`src/rtl/hs_skid_pkg.sv`:
```
// Shared state and occupancy encodings for the handshake skid buffer.
package hs_skid_pkg;

    typedef enum logic [1:0] {
        ST_EMPTY = 2'd0,
        ST_BUSY  = 2'd1,
        ST_FULL  = 2'd2
    } skid_state_e;

    localparam logic [1:0] LEVEL_EMPTY = 2'd0;
    localparam logic [1:0] LEVEL_ONE   = 2'd1;
    localparam logic [1:0] LEVEL_TWO   = 2'd2;

    function automatic logic [1:0] state_level(input skid_state_e st);
        logic [1:0] lvl;
        lvl = LEVEL_EMPTY;
        case (st)
            ST_BUSY: lvl = LEVEL_ONE;
            ST_FULL: lvl = LEVEL_TWO;
            default: lvl = LEVEL_EMPTY;
        endcase
        return lvl;
    endfunction

endpackage

```
`src/rtl/hs_skid_buffer.sv`:
```
// Valid/ready skid buffer: s_ready is always a flop; REG_FWD also registers the
// forward path (two-entry pipeline), otherwise the payload passes straight through.
//
// state    | meaning
// ---------+------------------------------------------
// ST_EMPTY | nothing held, upstream may send
// ST_BUSY  | output register holds one beat
// ST_FULL  | output register and skid register hold a beat each
module hs_skid_buffer
    import hs_skid_pkg::*;
#(
    parameter int DATA_WIDTH = 16,
    parameter int REG_FWD    = 1
) (
    input  logic                  clk,
    input  logic                  rst,
    input  logic [DATA_WIDTH-1:0] s_data,
    input  logic                  s_valid,
    output logic                  s_ready,
    output logic [DATA_WIDTH-1:0] m_data,
    output logic                  m_valid,
    input  logic                  m_ready,
    output logic [1:0]            level
);

    if (REG_FWD != 0) begin : g_fwd
        skid_state_e           state_q;
        skid_state_e           state_d;
        logic [DATA_WIDTH-1:0] out_q;
        logic [DATA_WIDTH-1:0] skid_q;
        logic                  ready_q;
        logic                  valid_q;
        logic [1:0]            level_q;
        logic                  in_xfer;
        logic                  out_xfer;
        logic                  load_out;
        logic                  load_skid;
        logic                  out_from_skid;

        assign in_xfer  = s_valid & ready_q;
        assign out_xfer = m_ready & valid_q;

        always_ff @(posedge clk or negedge rst) begin
            if (!rst) begin
                state_q <= ST_EMPTY;
            end else begin
                state_q <= state_d;
            end
        end

        always_comb begin
            state_d       = state_q;
            load_out      = 1'b0;
            load_skid     = 1'b0;
            out_from_skid = 1'b0;
            case (state_q)
                ST_EMPTY: begin
                    if (in_xfer) begin
                        load_out = 1'b1;
                        state_d  = ST_BUSY;
                    end
                end
                ST_BUSY: begin
                    if (in_xfer && out_xfer) begin
                        load_out = 1'b1;
                    end else if (in_xfer) begin
                        load_skid = 1'b1;
                        state_d   = ST_FULL;
                    end else if (out_xfer) begin
                        state_d = ST_EMPTY;
                    end
                end
                ST_FULL: begin
                    if (out_xfer) begin
                        load_out      = 1'b1;
                        out_from_skid = 1'b1;
                        state_d       = ST_BUSY;
                    end
                end
                default: state_d = ST_EMPTY;
            endcase
        end

        // Handshake outputs are decoded from the next state so they arrive as flops.
        always_ff @(posedge clk or negedge rst) begin
            if (!rst) begin
                ready_q <= 1'b0;
                valid_q <= 1'b0;
                level_q <= LEVEL_EMPTY;
                out_q   <= '0;
                skid_q  <= '0;
            end else begin
                ready_q <= (state_d != ST_FULL);
                valid_q <= (state_d != ST_EMPTY);
                level_q <= state_level(state_d);
                if (load_out) begin
                    out_q <= out_from_skid ? skid_q : s_data;
                end
                if (load_skid) begin
                    skid_q <= s_data;
                end
            end
        end

        assign s_ready = ready_q;
        assign m_valid = valid_q;
        assign m_data  = out_q;
        assign level   = level_q;
    end else begin : g_comb
        logic [DATA_WIDTH-1:0] skid_q;
        logic                  skid_valid_q;
        logic                  skid_valid_d;
        logic                  ready_q;
        logic                  in_xfer;

        assign in_xfer = s_valid & ready_q;

        always_comb begin
            skid_valid_d = skid_valid_q;
            if (skid_valid_q) begin
                if (m_ready) begin
                    skid_valid_d = 1'b0;
                end
            end else if (in_xfer && !m_ready) begin
                skid_valid_d = 1'b1;
            end
        end

        always_ff @(posedge clk or negedge rst) begin
            if (!rst) begin
                skid_valid_q <= 1'b0;
                ready_q      <= 1'b0;
                skid_q       <= '0;
            end else begin
                skid_valid_q <= skid_valid_d;
                ready_q      <= ~skid_valid_d;
                if (!skid_valid_q && in_xfer && !m_ready) begin
                    skid_q <= s_data;
                end
            end
        end

        // Pass-through is gated by ready_q so a beat offered in the first cycle
        // after reset is not presented downstream before upstream sees it accepted.
        assign s_ready = ready_q;
        assign m_valid = skid_valid_q | (s_valid & ready_q);
        assign m_data  = skid_valid_q ? skid_q : s_data;
        assign level   = skid_valid_q ? LEVEL_ONE : LEVEL_EMPTY;
    end

endmodule

```
`config.mk`:
```
export PLATFORM = ihp-sg13g2
export DESIGN_NAME = hs_skid_buffer
export DESIGN_NICKNAME = d
export VERILOG_FILES = /design/src/rtl/hs_skid_pkg.sv /design/src/rtl/hs_skid_buffer.sv
export SDC_FILE = /design/constraint.sdc
export NUM_CORES = 1
export LEC_CHECK = 0
export BUFFER_PORTS_ARGS = -buffer_cell sg13g2_buf_2
export CAP_MARGIN = 20
export CORE_UTILIZATION = 50
export CTS_BUF_LIST = sg13g2_buf_4 sg13g2_buf_8
export CTS_CLUSTER_DIAMETER = 40
export DETAILED_ROUTE_END_ITERATION = 8
export PLACE_DENSITY = 0.77
export SYNTH_ARGS = -nofsm -noshare
export SYNTH_HDL_FRONTEND = slang
export SYNTH_SLANG_ARGS = --single-unit
```
`constraint.sdc`:
```
create_clock -name clk -period 2.9 [get_ports clk]
set_clock_uncertainty 0.2 [all_clocks]
set_input_delay 0.435 -clock clk [delete_from_list [all_inputs] [get_ports clk]]
set_output_delay 0.435 -clock clk [all_outputs]
set_load 0.005 [all_outputs]
```
==> results_dict.tcl, run 1 <==
set metrics [dict create \
    status "finished clean" \
    hold_path_class "reg2reg" \
    synth_cells 106 \
    netlist.area_leader.share_pct 60.0 \
    synth_area_um2 2940 \
    critPathBufInv 2 \
    core_um2 5480 \
    ys_types 16 \
    r2r_slack_ns 1.50 \
    cp_data_required_time_ns 2.80 \
    taps 0 \
    via_per_inst 5.98 \
    relSlewSlack_pct 90.8 \
    postRouteAntennaNets 0 \
    crit_path_start_kind "input pin" \
    syn-num-nets 126 \
    dieArea_um2 12500 \
    nFillCells 263 \
    cts_hold_buf 0 \
    crit_arrival_ns 1.37 \
    fmax_mhz 681 \
    worstMarginPinSlew_ns 0.230 \
    grt.total_usage_pct 5.87 \
    cts_sinks 36 \
    fin_nets 182 \
    clk_latency_ns 0.22 \
    vias 981 \
    wl_per_cell_um 29.3 \
    cts_setup_buffers 0 \
    ff2ff_path_depth 5 \
    vdd_drop_max_mv 2.38 \
    endpoint_kind "register" \
    reg2reg_to "g_fwd.skid_q[14]" \
    leakagePower_nw 152 \
    drive_above_1_share_pct 37.8 \
    ctsResizeCount 0 \
    max_cap_violations 0 \
    synth_area_leaders "dfrbpq_1 (60%), mux2_1 (26%), mux2_2 (4.8%), buf_8 (3.2%), nand2_2 (1.1%)" \
    grt_pass1_vias 1120 \
    cts_root_buf "buf_4" \
    yosysSeqAreaShare_pct 60.0 \
    clk_pin_slew_ns 0.04 \
    power_density_nw_per_um2 529 \
    critical_path.top_delay_family "simple AND/OR/NAND/NOR gates" \
    final_util_pct 62.3 \
    dieHeight_um 112 \
    htreeDepth 3 \
    pin_count 40 \
    fin_crit_ns 1.47 \
    worstHoldEndpoint "m_data[13]" \
    syn_to_final_growth_pct 16.2 \
    drc 0 \
    fp-row-count 19 \
    drv_slew 0 \
    crit_slowest_cell "nor2b_2" \
    drt_iter0_markers 52 \
    routed_wirelength_mm 4.80 \
    tritoncts "built" \
    synth_seq_cells 36 \
    dr.pass1.iters 3 \
    yosysTopAreaCell "dfrbpq_1" \
    finalSetupTns_ns 0 \
    start_util_pct 53.6 \
    yosys_warnings 1 \
    io_buffers 39 \
    clk_path_buf_depth 2 \
    cpPeakStageDelay_ns 0.25 \
    hold_viol_final 0 \
    worstHoldStart "m_data[13]" \
    antenna_found_initial 0 \
    die_w_um 112 \
    rsz0062_at_grt "false" \
    whs_path_depth 1 \
    grt_overflow_total 0 \
    dp_hpwl_mm 3.80 \
    cts-buffers-inserted 9 \
    grt_max_degree 9 \
    path_cells "buf_2 > nand2_2 > nor2_2 > nor2b_2 > buf_1 > mux2_1" \
    crit_fanout 8 \
    antenna_cells 0 \
    post-route-period-util_pct 50.6 \
    drv_fanout 0 \
    grt_pass1_wl_mm 7.65 \
    setup_viol 0 \
    gp_congestion 0.506 \
    path_class "in2reg" \
    avgSynthCellArea_um2 27.7 \
    r2r-start "s_ready" \
]
layout make-up:
class	count	area (µm²)	share of cell area, %
clock buffer	9	131	3.83
timing repair buffer	50	434	12.7
inverter	1	5.44	0.159
multi-input combinational	64	1060	31.0
sequential	36	1760	51.6
clock inverter	4	21.8	0.638
cell usage after synthesis:
library cell,instances
mux2_1,42
dfrbpq_1,36
mux2_2,7
buf_8,4
nand2_2,3
a21oi_1,2
nor2_2,2
o21ai_1,2
a21o_1,1
a21oi_2,1
buf_4,1
inv_1,1
nand2b_1,1
nor2b_1,1
nor2b_2,1
or2_1,1
per-layer routing:
layer / track usage [%] / wire length, µm / up-vias
Metal4: 0 / 0 / 0
Metal5: 0 / 0 / -
Metal1: - / - / 517
Metal2: 15.3 / 2650 / 464
Metal3: 8.99 / 2150 / 0
state kept, by name, summed over array words and instances, names as in the netlist:
name / cells
g_fwd.skid_q: 16
level: 2
m_data: 16
s_ready: 1
m_valid: 1
worst max path at each step:
stage,start,endpoint,slack [ns],cells past startpoint
after floorplan,m_ready,m_data[10],1.52,6
after global placement,s_valid,g_fwd.skid_q[9],1.27,6
after detailed placement,s_valid,g_fwd.skid_q[11],1.22,6
after CTS,s_valid,g_fwd.skid_q[11],1.45,6
after global routing,s_valid,g_fwd.skid_q[15],1.39,6
final,s_valid,g_fwd.skid_q[14],1.43,6
logic make-up (layout without fill, tap and decap cells):
group | after synthesis | count (layout) | share of synthesized area (%)
muxes | 49 | 49 | 30.7
AOI/OAI and AO/OA | 6 | 6 | 2.16
and+or+nand+nor | 9 | 9 | 3.21
DFF | 36 | 36 | 60.0
buffers and inverters | 6 | 64 | 3.89
placed cells by master, fill, tap and decap left out, types with 2 or more instances in the layout:
cell | netlist | routed
mux2_1 | 42 | 42
buf_2 | 0 | 39
dfrbpq_1 | 36 | 36
buf_1 | 0 | 11
buf_4 | 1 | 9
mux2_2 | 7 | 7
inv_1 | 1 | 5
nand2_2 | 3 | 3
nor2_2 | 2 | 2
o21ai_1 | 2 | 2
a21oi_1 | 2 | 2
stage by stage:
step | std cells | worst slack, ns | hold slack, ns | power (mW) | instance area [µm²]
after floorplan | 106 | 1.52 | 0.0989 | 1.43 | 2940
after global placement | 151 | 1.27 | 0.108 | 1.57 | 3260
after detailed placement | 151 | 1.22 | 0.109 | 1.59 | 3260
after CTS | 164 | 1.45 | 0.121 | 1.82 | 3410
after global routing | 164 | 1.39 | 0.129 | 1.90 | 3410
final | 164 | 1.43 | 0.116 | 1.81 | 3410
where the power goes:
group / switching [mW] / internal [mW]
sequential: 0.0894 / 1.02
clock: 0.113 / 0.118
combinational: 0.165 / 0.304
(Power assumes the default switching activity.)
==> inputs of run 2 (changes only) <==
Settings changed: CORE_UTILIZATION 50 to 49, PLACE_DENSITY 0.77 to 0.78.
Clock period 2.9 ns to 1.21 ns, I/O delays scaled along.
==> run 2 against run 1 <==
Against the previous run: clock power grew 140%; die area grew 1.4%; critical path depth shrank 1; flip-flop and latch count is the same; hold slack lost 0.082 ns; core utilization grew 4.5 points; sequential share of layout area shrank 6.0 points; routed wire length grew 6.6%; register-to-register slack lost 1.5 ns.
==> results_dict.tcl, run 2 (synthesis gave the netlist of run 1 again) <==
set metrics [dict create \
    fin_crit_ns 1.18 \
    leakagePower_nw 155 \
    hold_viol_final 0 \
    endpoint_kind "register" \
    cts-buffers-inserted 9 \
    drt_iter0_markers 74 \
    antenna_cells 0 \
    max_cap_violations 0 \
    wl_per_cell_um 26.7 \
    fin_nets 210 \
    via_per_inst 5.68 \
    rsz0062_at_grt "true" \
    cts_root_buf "buf_4" \
    pin_count 40 \
    place_area_um2 3410 \
    status "finished clean" \
    drive_above_1_share_pct 38.5 \
    dp_hpwl_mm 3.77 \
    fp-row-count 20 \
    die_w_um 112 \
    total_power_mw 4.54 \
    tritoncts "built" \
    grt_max_degree 9 \
    power_density_nw_per_um2 1170 \
    post-route-period-util_pct 97.3 \
    final_common_cell "mux2_1" \
    vdd_drop_max_mv 10.3 \
    final_util_pct 66.8 \
    crit_path_start_kind "register" \
    postRouteAntennaNets 0 \
    grt_pass1_wl_mm 8.19 \
    dr.pass1.iters 4 \
    start_util_pct 50.6 \
    antenna_found_initial 0 \
    holdWs_ns 0.0333 \
    routed_wirelength_mm 5.12 \
    stdcell_area_um2 3880 \
    cp_data_required_time_ns 1.11 \
    finalSetupTns_ns 0 \
    clk_latency_ns 0.22 \
    worstMarginPinSlew_ns 0.235 \
    syn_to_final_growth_pct 32.1 \
    clk_pin_slew_ns 0.04 \
    path_class "reg2reg" \
    drc 0 \
    htreeDepth 3 \
    most-common-layout-cells "mux2_1 (42), buf_2 (41), dfrbpq_1 (32), dlygate4sd3_1 (17), buf_1 (14)" \
    vias 1091 \
    crit_arrival_ns 1.08 \
    core_um2 5810 \
    drv_slew 0 \
    relSlewSlack_pct 90.6 \
    crit_fanout 5 \
    grt_pass1_vias 1241 \
    taps 0 \
    grt_overflow_total 0 \
    dieArea_um2 12600 \
    nFillCells 260 \
    dieHeight_um 112 \
    io_buffers 39 \
    drv_fanout 0 \
    fmax_mhz 849 \
    hold_path_class "in2reg" \
    gp_congestion 0.514 \
    clk_path_buf_depth 2 \
    grt.total_usage_pct 5.97 \
    cts_sinks 36 \
    setup_viol 0 \
]
==> run 2: changes by cell type in the layout (fill, tap and decap cells not counted), sizes merged <==
cell | before | now
dlygate4sd3 | 0 | 17
buf | 59 | 70
==> run 2: area by class of cell <==
class	instances	area [µm²]	share of cell area [%]
flip-flops and latches	36	1770	45.6
multi-input cells	64	1060	27.3
repair buffers	78	893	23.0
clock buffers	9	131	3.37
clock inverters	4	21.8	0.561
inverters	1	5.44	0.140
==> run 2: routing by layer <==
| layer | share of wire [%] | up-vias | global-route usage (%) | wire, µm |
|---|---|---|---|---|
| Metal1 | - | 574 | - | - |
| Metal2 | 53 | 508 | 14.3 | 2710 |
| Metal3 | 46 | 9 | 10.0 | 2370 |
| Metal4 | 0.70 | 0 | 0 | 36 |
| Metal5 | 0 | - | 0 | 0 |
==> run 2: worst max-delay path, stage by stage (launching register included) <==
cell and delay (ns):
dfrbpq_2 0.20, nand2b_1 0.09, nor2_2 0.15, buf_2 0.13
mux2_2 0.18, mux2_1 0.11
==> run 2: per-stage QoR <==
| stage | instances | setup WS (ns) |
|---|---|---|
| floorplan | 106 | 0.0203 |
| global placement | 158 | 0.0189 |
| detailed placement | 158 | -0.0197 |
| CTS | 188 | 0.0162 |
| global route | 192 | -0.0105 |
| finish | 192 | 0.0324 |
==> run 2: final timing paths <==
path	startpoint	end	slack [ns]	cells after the start
min reg2reg	g_fwd.skid_q[2]	g_fwd.skid_q[2]	0.12	1
min in group asynchronous	rst	g_fwd.skid_q[4]	0.34	2
min	m_ready	level[0]	0.03	5
max reg2reg	level[0]	m_data[5]	0.03	5
max	level[0]	m_data[5]	0.03	5
max in group asynchronous	rst	g_fwd.skid_q[13]	0.17	3
==> run 2: repair_timing <==
action,4_1_cts,5_1_grt
gates resized for setup,0,6
hold buffers,17,0
endpoints found under the setup margin,0,33
endpoints found under the hold margin,17,0
setup buffers,0,4
==> run 2: power breakdown <==
part / switching, mW / internal [mW]
sequential: 0.196 / 2.45
clock: 0.278 / 0.282
combinational: 0.451 / 0.884
total: 0.926 / 3.61
